File: src/rtl/lpc_pkg.sv
// Shared constants, arbiter state type and channel-id width helper for the
// LPC decoder arbiter slice.
package lpc_pkg;

    localparam int unsigned LPC_DATA_W      = 80;
    localparam int unsigned LPC_FRAME_WORDS = 1920;

    typedef enum logic [0:0] {
        IDLE = 1'b0,
        XFER = 1'b1
    } arb_state_e;

    // Channel id width; a single channel still needs a one-bit id.
    function automatic int unsigned lpc_ch_w(input int unsigned n);
        return (n > 1) ? $clog2(n) : 1;
    endfunction

endpackage

File: src/rtl/lpc_rr_pick.sv
// Combinational round-robin select: lowest requesting index strictly after
// 'last', wrapping around to the lowest requesting index overall.
module lpc_rr_pick
    import lpc_pkg::*;
#(
    parameter int unsigned NUM_CH = 4,
    parameter int unsigned CH_W   = lpc_ch_w(NUM_CH)
) (
    input  logic [NUM_CH-1:0] req,
    input  logic [CH_W-1:0]   last,
    output logic [CH_W-1:0]   gnt,
    output logic              any_req
);

    logic            hi_found;
    logic            lo_found;
    logic [CH_W-1:0] hi_gnt;
    logic [CH_W-1:0] lo_gnt;

    always_comb begin
        hi_found = 1'b0;
        lo_found = 1'b0;
        hi_gnt   = '0;
        lo_gnt   = '0;
        for (int i = 0; i < NUM_CH; i++) begin
            if (req[i] && !hi_found && (CH_W'(i) > last)) begin
                hi_gnt   = CH_W'(i);
                hi_found = 1'b1;
            end
            if (req[i] && !lo_found) begin
                lo_gnt   = CH_W'(i);
                lo_found = 1'b1;
            end
        end
        gnt     = hi_found ? hi_gnt : lo_gnt;
        any_req = |req;
    end

endmodule

File: src/rtl/lpc_decoder_arbiter.sv
// Frame-granular round-robin arbiter sharing one lpc_decoder between NUM_CH
// AXI-Stream sources. Define LPC_ARB_FRAME_CNT_EN for per-channel frame counters.
module lpc_decoder_arbiter
    import lpc_pkg::*;
#(
    parameter int unsigned NUM_CH      = 4,
    parameter int unsigned DATA_W      = LPC_DATA_W,
    parameter int unsigned FRAME_WORDS = LPC_FRAME_WORDS,
    parameter int unsigned CH_W        = lpc_ch_w(NUM_CH)
) (
    input  logic                     ACLK,
    input  logic                     ARESET,
    input  logic [NUM_CH*DATA_W-1:0] S_TDATA,
    input  logic [NUM_CH-1:0]        S_TVALID,
    input  logic [NUM_CH-1:0]        S_TLAST,
    output logic [NUM_CH-1:0]        S_TREADY,
    output logic [DATA_W-1:0]        M_TDATA,
    output logic                     M_TVALID,
    output logic                     M_TLAST,
    output logic                     M_TUSER,
    input  logic                     M_TREADY,
    output logic [CH_W-1:0]          M_TDEST,
    output logic                     DEC_EN,
    output logic                     FRAME_ERR,
`ifdef LPC_ARB_FRAME_CNT_EN
    output logic [NUM_CH*16-1:0]     FRAME_CNT,
`endif
    output logic                     BUSY
);

    localparam int unsigned     CNT_W   = (FRAME_WORDS > 1) ? $clog2(FRAME_WORDS) : 1;
    localparam logic [CNT_W-1:0] CNT_MAX = CNT_W'(FRAME_WORDS - 1);

    arb_state_e        state;
    arb_state_e        state_nxt;
    logic [CH_W-1:0]   gnt_q;
    logic [CH_W-1:0]   last_q;
    logic [CNT_W-1:0]  cnt_q;
    logic [CH_W-1:0]   pick_gnt;
    logic              pick_any;
    logic [DATA_W-1:0] sel_data;
    logic              sel_valid;
    logic              sel_last;
    logic              cnt_hit;
    logic              xfer;
    logic              done;

    lpc_rr_pick #(
        .NUM_CH (NUM_CH),
        .CH_W   (CH_W)
    ) u_rr_pick (
        .req     (S_TVALID),
        .last    (last_q),
        .gnt     (pick_gnt),
        .any_req (pick_any)
    );

    // Mux the granted source onto the decoder side.
    always_comb begin
        sel_data  = '0;
        sel_valid = 1'b0;
        sel_last  = 1'b0;
        for (int i = 0; i < NUM_CH; i++) begin
            if (CH_W'(i) == gnt_q) begin
                sel_data  = S_TDATA[i*DATA_W +: DATA_W];
                sel_valid = S_TVALID[i];
                sel_last  = S_TLAST[i];
            end
        end
    end

    assign cnt_hit = (cnt_q == CNT_MAX);
    assign xfer    = (state == XFER) && sel_valid && M_TREADY;
    assign done    = xfer && (sel_last || cnt_hit);

    always_ff @(posedge ACLK) begin
        if (ARESET) state <= IDLE;
        else        state <= state_nxt;
    end

    // Next state and pass-through outputs; everything is quiet outside XFER.
    always_comb begin
        state_nxt = state;
        S_TREADY  = '0;
        M_TDATA   = '0;
        M_TVALID  = 1'b0;
        M_TLAST   = 1'b0;
        M_TUSER   = 1'b0;
        M_TDEST   = '0;
        DEC_EN    = 1'b0;
        FRAME_ERR = 1'b0;
        BUSY      = (state != IDLE);
        case (state)
            IDLE: begin
                if (pick_any) state_nxt = XFER;
            end
            XFER: begin
                M_TDATA   = sel_data;
                M_TVALID  = sel_valid;
                M_TLAST   = sel_last || cnt_hit;
                M_TUSER   = (cnt_q == '0);
                M_TDEST   = gnt_q;
                DEC_EN    = 1'b1;
                FRAME_ERR = xfer && cnt_hit && !sel_last;
                for (int i = 0; i < NUM_CH; i++) begin
                    S_TREADY[i] = M_TREADY && (CH_W'(i) == gnt_q);
                end
                if (done) state_nxt = IDLE;
            end
            default: state_nxt = IDLE;
        endcase
    end

    // Grant, round-robin pointer and watchdog word counter.
    always_ff @(posedge ACLK) begin
        if (ARESET) begin
            gnt_q  <= '0;
            last_q <= CH_W'(NUM_CH - 1);
            cnt_q  <= '0;
        end else begin
            if ((state == IDLE) && pick_any) gnt_q <= pick_gnt;
            if (done) begin
                cnt_q  <= '0;
                last_q <= gnt_q;
            end else if (xfer) begin
                cnt_q <= cnt_q + CNT_W'(1);
            end
        end
    end

`ifdef LPC_ARB_FRAME_CNT_EN
    logic [NUM_CH*16-1:0] fcnt_q;

    // Completed frames per channel, forced releases included; wraps naturally.
    always_ff @(posedge ACLK) begin
        if (ARESET) begin
            fcnt_q <= '0;
        end else if (done) begin
            for (int i = 0; i < NUM_CH; i++) begin
                if (CH_W'(i) == gnt_q) fcnt_q[i*16 +: 16] <= fcnt_q[i*16 +: 16] + 16'd1;
            end
        end
    end

    assign FRAME_CNT = fcnt_q;
`endif

endmodule

File: config.mk
export PLATFORM = ihp-sg13g2
export DESIGN_NAME = lpc_decoder_arbiter
export DESIGN_NICKNAME = d
export VERILOG_FILES = /design/src/rtl/lpc_pkg.sv /design/src/rtl/lpc_rr_pick.sv /design/src/rtl/lpc_decoder_arbiter.sv
export SDC_FILE = /design/constraint.sdc
export NUM_CORES = 1
export LEC_CHECK = 0
export ABC_CLOCK_PERIOD_IN_PS = 1600
export BUFFER_PORTS_ARGS = -buffer_cell sg13g2_buf_2
export CAP_MARGIN = 0
export CORE_UTILIZATION = 30
export CTS_CLUSTER_SIZE = 6
export DETAILED_ROUTE_END_ITERATION = 8
export GPL_TIMING_DRIVEN = 0
export PLACE_DENSITY = 0.72
export SLEW_MARGIN = 0
export SYNTH_ARGS = -nofsm -noshare
export SYNTH_HDL_FRONTEND = slang
export SYNTH_SLANG_ARGS = --single-unit
File: constraint.sdc
create_clock -name ACLK -period 1.6 [get_ports ACLK]
set_clock_uncertainty 0.15 [all_clocks]
set_input_delay 0.4 -clock ACLK [delete_from_list [all_inputs] [get_ports ACLK]]
set_output_delay 0.4 -clock ACLK [all_outputs]
set_load 0.05 [all_outputs]
==> impl_metrics.env, run 1 <==
export IMPL_period_needed_ns=1.69
export IMPL_route_metal3_wl_um=13800
export IMPL_grt_use_total=0.123
export IMPL_crit_path_end="M_TDATA[40]"
export IMPL_drv_fanout=0
export IMPL_pwr_share_seq=0.172
export IMPL_rows=37
export IMPL_rr_startpoint="cnt_q[7]"
export IMPL_internal_power_mw=2.16
export IMPL_p_leak_nw=614
export IMPL_period_share=1.06
export IMPL_holdCritPathClass="reg2reg"
export IMPL_drc=0
export IMPL_first_pass_iters=4
export IMPL_hpwl_um=25900
export IMPL_p_switching_mw=1.08
export IMPL_fin_ws_ns=-0.0891
export IMPL_vias_per_cell=5.72
export IMPL_core_um2=19800
export IMPL_switching_share=0.332
export IMPL_cp_required_ns=1.05
export IMPL_clkTransAtPathRegs_ns=0.02
export IMPL_grt_pass1_wl_um=41700
export IMPL_p_clk_frac=0.105
export IMPL_wl_per_cell_um=38.7
export IMPL_layout_nets=1132
export IMPL_rsz0062_at_grt="yes"
export IMPL_slew_limit_headroom=0.938
export IMPL_die_area_um2=31400
export IMPL_synth_ff_type="dfrbpq_1"
export IMPL_die_h_um=177
export IMPL_yosysWarnings=1
export IMPL_synth_cells=319
export IMPL_violations="setup timing"
export IMPL_synth_top_cell_by_area="mux4_1"
export IMPL_fmax_mhz=592
export IMPL_cts_sinks=16
export IMPL_finalCoreUtilization=0.642
export IMPL_synth_most_common_cell="and2_1"
export IMPL_multi_input_area_um2=4870
export IMPL_cts_root_buf="buf_8"
export IMPL_ys_types=33
export IMPL_setup_tns_ns=-3.95
export IMPL_cp_startpoint="gnt_q[1]"
export IMPL_synth_area_leaders="mux4_1 (51%), dfrbpq_1 (13%), and2_1 (12%)"
export IMPL_grt_pass1_vias=4916
export IMPL_reg2reg_depth=8
export IMPL_power_density_nw_per_um2=254
export IMPL_worst_pin_slew_ns=0.156
export IMPL_syn_area_um2=6070
export IMPL_layout_drive_gt1_share=0.665
export IMPL_worstSetupEndpointType="output port"
export IMPL_layout_area_seq_um2=787
export IMPL_grt_overflow_total=0
export IMPL_num_tap_cells=0
export IMPL_pwr_share_comb=0.722
export IMPL_place_congestion=0.625
export IMPL_hold_viol=0
export IMPL_antenna_found_initial=0
export IMPL_wl_metal4_um=843
export IMPL_worstReg2RegEnd="cnt_q[5]"
export IMPL_cts_buffers=5
export IMPL_drt_metal2_wl_um=16300
export IMPL_initial_utilization=0.307
export IMPL_start_kind="flop"
export IMPL_grt_max_degree=9
export IMPL_fp_dieW_um=177
export IMPL_seq_area_frac_synth=0.129
export IMPL_synth_top_cell_area_share=0.515
export IMPL_vias=4571
export IMPL_cts_tree="built"
export IMPL_ioPinCount=423
export IMPL_status="finished, violations left"
export IMPL_critical_path_class="reg2out"
export IMPL_vdd_drop_max_mv=3.17
export IMPL_syn_avg_cell_area_um2=19.0
export IMPL_worstPathMaxFanout=8
export IMPL_design_power_total_mw=3.24
export IMPL_antenna_cells=0
export IMPL_cap_violations=0
export IMPL_setup_viol=68
export IMPL_clock_path_buffers=2
export IMPL_ys_ff_latch=16
export IMPL_routed_wl_um=30900
export IMPL_synthTopCellsByCount="and2_1 (83), mux4_1 (82), buf_1 (22)"
export IMPL_r2r_slack_ns=0.11
export IMPL_arrival_ns=1.14
export IMPL_drt_iter0_drc=266
export IMPL_nFillCells=950
export IMPL_htreeDepth=2
export IMPL_portBuffers=420
export IMPL_slew_violations=0
export IMPL_syn_to_final_growth_pct=109
export IMPL_ant_nets=0
export IMPL_insertion_delay_ns=0.14
[through the flow]
| stage | setup WS, ns | hold WS [ns] | cells | area [µm²] |
|---|---|---|---|---|
| floorplan | -0.116 | 0.161 | 334 | 6190 |
| global placement | -0.272 | 0.188 | 754 | 10000 |
| detailed placement | -0.752 | 0.193 | 782 | 10200 |
| CTS | -0.100 | 0.204 | 795 | 12200 |
| global route | -0.140 | 0.214 | 799 | 12700 |
| finish | -0.0891 | 0.190 | 799 | 12700 |
[cells by family after synthesis]
logic type,synth area share
AOI/OAI and AO/OA,0.0320
muxes,0.520
buffers and inverters,0.0771
and+or+nand+nor,0.219
DFF,0.129
xor gates and xnor gates,0.0215
other,0.00120
[critical path, stage by stage, from the launching register on]
cell      delay [ns]
dfrbpq_1        0.18
buf_8           0.08
buf_16          0.07
buf_16          0.08
buf_16          0.07
buf_16          0.08
mux4_1          0.24
and2_2          0.11
buf_8           0.09
[per-layer routing]
metal   GRT usage  part of all wire  vias to the layer above
Metal1          -                 -                     2274
Metal2      0.298              0.53                     2176
Metal3      0.198              0.44                      121
Metal5          0                 0                        -
Metal4    0.00504             0.027                        0
[state kept, by name, indices dropped and copies added (netlist names)]
name	count
cnt_q	11
gnt_q	2
last_q	2
BUSY	1
[layout make-up]
| cell class | count | area share |
|---|---|---|
| multi-input cells | 254 | 0.383 |
| tie cells | 16 | 0.00913 |
| plain buffers | 41 | 0.0612 |
| flip-flops and latches | 16 | 0.0619 |
| inverters | 6 | 0.00257 |
| clock buffers | 5 | 0.00927 |
| repair buffers | 461 | 0.473 |
[what timing repair did]
item	CTS	global route
setup endpoints to repair	93	92
gates resized for setup	267	64
pin swaps	39	25
hold buffers	0	0
setup buffers	8	5
[worst min-delay path by stage]
| stage | from | to | cells past startpoint |
|---|---|---|---|
| 2_1_floorplan | last_q[0] | last_q[0] | 2 |
| 3_3_place_gp | last_q[0] | last_q[0] | 2 |
| 3_5_place_dp | last_q[0] | last_q[0] | 2 |
| 4_1_cts | last_q[0] | last_q[0] | 2 |
| 5_1_grt | cnt_q[0] | cnt_q[0] | 2 |
| 6_report | cnt_q[0] | cnt_q[0] | 2 |
[power by group through the flow]
stage	registers, mW	logic, mW	clock network [mW]
5_1_grt	0.559	2.42	0.365
3_3_place_gp	0.561	1.67	0
6_report	0.558	2.34	0.341
4_1_cts	0.557	2.19	0.351
2_1_floorplan	0.563	1.13	0
3_5_place_dp	0.560	1.72	0
[cells in the final DEF (no fill, tap or decap), types with 6 or more instances in the layout]
cell type and instances:
tiehi 16, inv_1 6, mux4_1 82, nor2_2 9, xnor2_1 6, and2_1 62
buf_2 343, and2_2 21, buf_8 116, nor2_1 9, dfrbpq_1 14, buf_1 13
buf_4 20, buf_16 15, nand3_1 6, a21oi_1 9
(Power assumes the default switching activity.)
==> inputs of run 2 (changes only) <==
Settings changed: CORE_UTILIZATION 30 to 39, PLACE_DENSITY 0.72 to 0.9.
==> run 2 against run 1 <==
The run still ends with setup timing unresolved. Die area fell by 19%. Routed wire length rose by 38%. Sequential power barely moved. First-iteration DRC count rose to 2.6 times the previous value. Global-route usage rose by 7.6 points. Setup slack got worse by 0.083 ns. Via count rose by 27%.
==> impl_metrics.env, run 2 (synthesis gave the netlist of run 1 again) <==
export IMPL_status="finished, violations left"
export IMPL_violations="setup timing"
export IMPL_routed_wl_um=42600
export IMPL_cts_buffers=5
export IMPL_rsz0062_at_grt="yes"
export IMPL_die_h_um=160
export IMPL_r2r_slack_ns=0.06
export IMPL_whs_path_depth=2
export IMPL_hpwl_um=29600
export IMPL_place_congestion=0.702
export IMPL_num_tap_cells=0
export IMPL_wl_per_cell_um=52.1
export IMPL_grt_overflow_total=0
export IMPL_hp_start="cnt_q[0]"
export IMPL_period_needed_ns=1.77
export IMPL_slew_limit_headroom=0.919
export IMPL_fin_ws_ns=-0.172
export IMPL_largest_reg_flops=11
export IMPL_die_area_um2=25500
export IMPL_place_inst=781
export IMPL_final_common_cell="buf_2"
export IMPL_grt_pass1_wl_um=53300
export IMPL_worst_pin_slew_ns=0.203
export IMPL_top_register="cnt_q"
export IMPL_hold_viol=0
export IMPL_initial_utilization=0.404
export IMPL_drv_fanout=0
export IMPL_grt_max_degree=11
export IMPL_fin_cells=818
export IMPL_cp_required_ns=1.05
export IMPL_rr_startpoint="gnt_q[0]"
export IMPL_setup_tns_ns=-7.13
export IMPL_layout_nets=1151
export IMPL_top_regs="cnt_q: 11 flops, gnt_q: 2 flops, last_q: 2 flops"
export IMPL_antenna_found_initial=0
export IMPL_slew_violations=0
export IMPL_fmax_mhz=564
export IMPL_power_density_nw_per_um2=252
export IMPL_p_clk_frac=0.062
export IMPL_core_um2=15000
export IMPL_fp_dieW_um=160
export IMPL_finalCoreUtilization=0.875
export IMPL_vias=5813
export IMPL_ant_nets=0
export IMPL_layout_drive_gt1_share=0.691
export IMPL_grt_pass1_vias=5287
export IMPL_p_switching_mw=1.19
export IMPL_internal_power_mw=2.13
export IMPL_cap_violations=0
export IMPL_final_cell_mix="buf_2 (343), buf_8 (117), mux4_1 (82)"
export IMPL_rows=32
export IMPL_ioPinCount=423
export IMPL_syn_to_final_growth_pct=117
export IMPL_insertion_delay_ns=0.18
export IMPL_portBuffers=420
export IMPL_cts_sinks=16
export IMPL_pwr_share_seq=0.169
export IMPL_switching_share=0.359
export IMPL_clock_path_buffers=2
export IMPL_grt_use_total=0.198
export IMPL_holdCritPathClass="reg2reg"
export IMPL_htreeDepth=2
export IMPL_vdd_drop_max_mv=4.51
export IMPL_period_share=1.11
export IMPL_cts_root_buf="buf_4"
export IMPL_drc=0
export IMPL_clkTransAtPathRegs_ns=0.04
export IMPL_cts_tree="built"
export IMPL_pwr_share_comb=0.770
export IMPL_critical_path_class="reg2out"
export IMPL_arrival_ns=1.22
export IMPL_worstSetupEndpointType="output port"
export IMPL_whs_endpoint="cnt_q[0]"
export IMPL_pre_cts_ws_ns=-0.656
export IMPL_reg2reg_depth=11
export IMPL_first_pass_iters=5
export IMPL_worstPathMaxFanout=8
export IMPL_design_power_total_mw=3.32
export IMPL_vias_per_cell=7.11
export IMPL_start_kind="flop"
export IMPL_drt_iter0_drc=684
export IMPL_setup_viol=81
export IMPL_antenna_cells=0
export IMPL_holdBufCountCts=0
export IMPL_p_leak_nw=328
export IMPL_worstReg2RegEnd="cnt_q[4]"
## run 2: layout make-up
| type | count | area, µm² |
|---|---|---|
| Buffer | 39 | 800 |
| Clock buffer | 5 | 72.6 |
| Fill cell | 400 | 1870 |
| Inverter | 6 | 38.1 |
| Multi-Input combinational cell | 254 | 4920 |
| Sequential cell | 16 | 797 |
| Tie cell | 16 | 116 |
| Timing Repair Buffer | 482 | 6420 |
## run 2: how the worst max path moves through the flow
stage             start           to  slack (ns)  cells past startpoint
3_3_place_gp   gnt_q[0]  M_TDATA[35]       -0.22                      6
6_report       gnt_q[1]  M_TDATA[50]       -0.17                      7
4_1_cts        gnt_q[1]  M_TDATA[61]       -0.16                      8
2_1_floorplan      BUSY  S_TREADY[0]       -0.12                      4
3_5_place_dp   gnt_q[1]  M_TDATA[34]       -0.66                      8
5_1_grt        gnt_q[1]  M_TDATA[61]       -0.21                      7
## run 2: metrics by stage
step	hold WS (ns)	area [µm²]
3_5_place_dp	0.197	10200
3_3_place_gp	0.180	10000
2_1_floorplan	0.161	6190
4_1_cts	0.210	12600
6_report	0.212	13200
5_1_grt	0.237	13200
## run 2: power by group through the flow
stage / registers, mW / logic, mW / clock network, mW
2_1_floorplan: 0.563 / 1.13 / 0
3_3_place_gp: 0.560 / 1.65 / 0
3_5_place_dp: 0.561 / 1.74 / 0
4_1_cts: 0.556 / 2.31 / 0.207
5_1_grt: 0.560 / 2.61 / 0.226
6_report: 0.560 / 2.55 / 0.205
## run 2: per-layer routing
metal | vias to the layer above | wire (µm) | GRT usage | share of wire
Metal5 | - | 80 | 0 | 0.0019
Metal4 | 12 | 5560 | 0.0300 | 0.13
Metal1 | 2319 | - | - | -
Metal3 | 642 | 16800 | 0.277 | 0.39
Metal2 | 2840 | 20100 | 0.520 | 0.47
## run 2: worst max-delay path: stages, from the launching register on
cell and delay (ns):
dfrbpq_2 0.21, buf_16 0.08, buf_16 0.08, buf_8 0.09, buf_16 0.09, mux4_1 0.26, and2_1 0.12, buf_8 0.10
## run 2: timing repair
item,CTS,global route
gates resized for setup,316,80
pin swaps,42,33
endpoints found under the setup margin,95,96
setup buffers,19,16
==> inputs of run 3 (changes only) <==
Settings changed: ABC_CLOCK_PERIOD_IN_PS 1600 to 1800.
Clock period 1.6 ns to 1.8 ns, I/O delays scaled along.
==> run 3 against run 2 <==
Total power decreased by 18%. Clock-buffer cell count did not move. Sequential share of layout area increased by 0.39 points. Worst hold slack better by 0.0027 ns. Largest cell class unchanged. The flow still finishes with violations (setup timing). Clock power down 12%.
==> impl_metrics.env, run 3 (synthesis gave the netlist of run 1 again) <==
export IMPL_status="finished, violations left"
export IMPL_violations="setup timing"
export IMPL_insertion_delay_ns=0.18
export IMPL_drc=0
export IMPL_route_metal3_wl_um=15400
export IMPL_pwr_share_comb=0.752
export IMPL_largest_reg_flops=11
export IMPL_layout_area_seq_um2=786
export IMPL_design_power_total_mw=2.72
export IMPL_nFillCells=490
export IMPL_rsz0062_at_grt="yes"
export IMPL_p_leak_nw=354
export IMPL_top_register="cnt_q"
export IMPL_final_cell_area_um2=12200
export IMPL_num_tap_cells=0
export IMPL_slew_limit_headroom=0.929
export IMPL_period_share=1.03
export IMPL_multi_input_area_um2=4870
export IMPL_setup_tns_ns=-0.243
export IMPL_place_inst=781
export IMPL_antenna_found_initial=0
export IMPL_p_clk_frac=0.067
export IMPL_cp_slowest_stage_delay_ns=0.23
export IMPL_worstPathMaxFanout=8
export IMPL_rr_startpoint="gnt_q[0]"
export IMPL_antenna_cells=0
export IMPL_layout_nets=1130
export IMPL_vias=5500
export IMPL_cap_violations=0
export IMPL_internal_power_mw=1.73
export IMPL_crit_path_end="M_TDATA[47]"
export IMPL_cts_root_buf="buf_4"
export IMPL_start_kind="flop"
export IMPL_cts_sinks=16
export IMPL_clock_path_buffers=2
export IMPL_placed_cell_area_um2=10200
export IMPL_p_switching_uw=990
export IMPL_top_regs="cnt_q: 11 flops, gnt_q: 2 flops, last_q: 2 flops"
export IMPL_routed_wl_um=39300
export IMPL_setup_viol=14
export IMPL_htreeDepth=2
export IMPL_rows=32
export IMPL_place_congestion=0.702
export IMPL_syn_to_final_growth_pct=101
export IMPL_clkTransAtPathRegs_ns=0.04
export IMPL_pwr_share_seq=0.182
export IMPL_cp_cell_sequence="buf_8 -> buf_16 -> buf_16 -> buf_8 -> buf_16 -> mux4_1 -> and2_1 -> buf_8"
export IMPL_drv_fanout=0
export IMPL_fin_cells=797
export IMPL_fmax_mhz=539
export IMPL_holdCritPathClass="reg2reg"
export IMPL_grt_pass1_vias=5120
export IMPL_hold_viol=0
export IMPL_switching_share=0.364
export IMPL_final_cell_mix="buf_2 (366), buf_8 (87), mux4_1 (82)"
export IMPL_portBuffers=420
export IMPL_critical_path_class="reg2out"
export IMPL_die_area_um2=25500
export IMPL_cts_tree="built"
export IMPL_wl_per_cell_um=49.4
export IMPL_wl_metal4_um=4600
export IMPL_crit_slowest_cell="mux4_1"
export IMPL_core_um2=15000
export IMPL_grt_overflow_total=0
export IMPL_die_h_um=160
export IMPL_ioPinCount=423
export IMPL_cts_buffers=5
export IMPL_grt_max_degree=11
export IMPL_grt_pass1_wl_um=49700
export IMPL_period_needed_ns=1.85
export IMPL_first_pass_iters=5
export IMPL_initial_utilization=0.404
export IMPL_worstReg2RegEnd="cnt_q[4]"
export IMPL_layout_drive_gt1_share=0.659
export IMPL_worst_pin_slew_ns=0.179
export IMPL_reg2reg_depth=11
export IMPL_power_density_nw_per_um2=223
export IMPL_arrival_ns=1.25
export IMPL_cp_startpoint="gnt_q[1]"
export IMPL_worstSetupEndpointType="output port"
export IMPL_vias_per_cell=6.90
export IMPL_hpwl_um=29600
export IMPL_finalCoreUtilization=0.811
export IMPL_ant_nets=0
export IMPL_fin_ws_ns=-0.0545
export IMPL_pre_cts_ws_ns=-0.506
export IMPL_cp_required_ns=1.20
export IMPL_drt_metal2_wl_um=19200
export IMPL_grt_use_total=0.183
export IMPL_slew_violations=0
export IMPL_fp_dieW_um=160
export IMPL_holdBufCountCts=0
export IMPL_fin_hold_ws_ns=0.215
export IMPL_r2r_slack_ns=0.20
export IMPL_drt_iter0_drc=560
export IMPL_final_common_cell="buf_2"
export IMPL_routed_top_layer="Metal5"
export IMPL_vdd_drop_max_mv=3.72
-- run 3: changes by cell type in the layout (fill, tap and decap cells not counted), sizes merged --
cell / delta
buf: -21
-- run 3: worst min path at each step --
stage / endpoint / cells past startpoint / start / slack, ns
after global routing: last_q[0] / 2 / last_q[0] / 0.24
after floorplan: last_q[0] / 2 / last_q[0] / 0.16
after detailed placement: cnt_q[10] / 2 / cnt_q[10] / 0.20
final: cnt_q[10] / 2 / cnt_q[10] / 0.21
after CTS: cnt_q[10] / 2 / cnt_q[10] / 0.21
after global placement: last_q[0] / 2 / last_q[0] / 0.18
-- run 3: area by class of cell --
type                       instances  area share
clock buffer                       5     0.00595
inverter                           6     0.00268
multi-input combinational        254       0.399
tie                               16     0.00952
timing repair buffer             458       0.464
buffer                            42      0.0549
sequential                        16      0.0644
-- run 3: power groups by stage --
stage          Combinational, mW  Clock, mW  Sequential, mW
6_report                    2.04      0.181           0.494
3_3_place_gp                1.47          0           0.498
3_5_place_dp                1.54          0           0.498
5_1_grt                     2.10      0.202           0.495
2_1_floorplan               1.00          0           0.500
4_1_cts                     1.84      0.184           0.493
-- run 3: per-layer routing --
| metal | global-route usage | up-vias |
|---|---|---|
| Metal1 | - | 2277 |
| Metal2 | 0.470 | 2703 |
| Metal3 | 0.257 | 508 |
| Metal4 | 0.0375 | 12 |
| Metal5 | 0 | - |
-- run 3: repair_timing --
action / 4_1_cts / 5_1_grt
endpoints found under the setup margin: 86 / 84
setup buffers: 7 / 3
pin swaps: 8 / 24
gates cloned: 0 / 0
gates resized for setup: 193 / 82
endpoints found under the hold margin: 0 / 0
-- run 3: critical path, delay by kind of cell (launching register included) --
kind | cells | cell delay (ns)
DFF | 1 | 0.18
and+or+nand+nor | 1 | 0.14
buffers and inverters | 6 | 0.50
muxes | 1 | 0.23
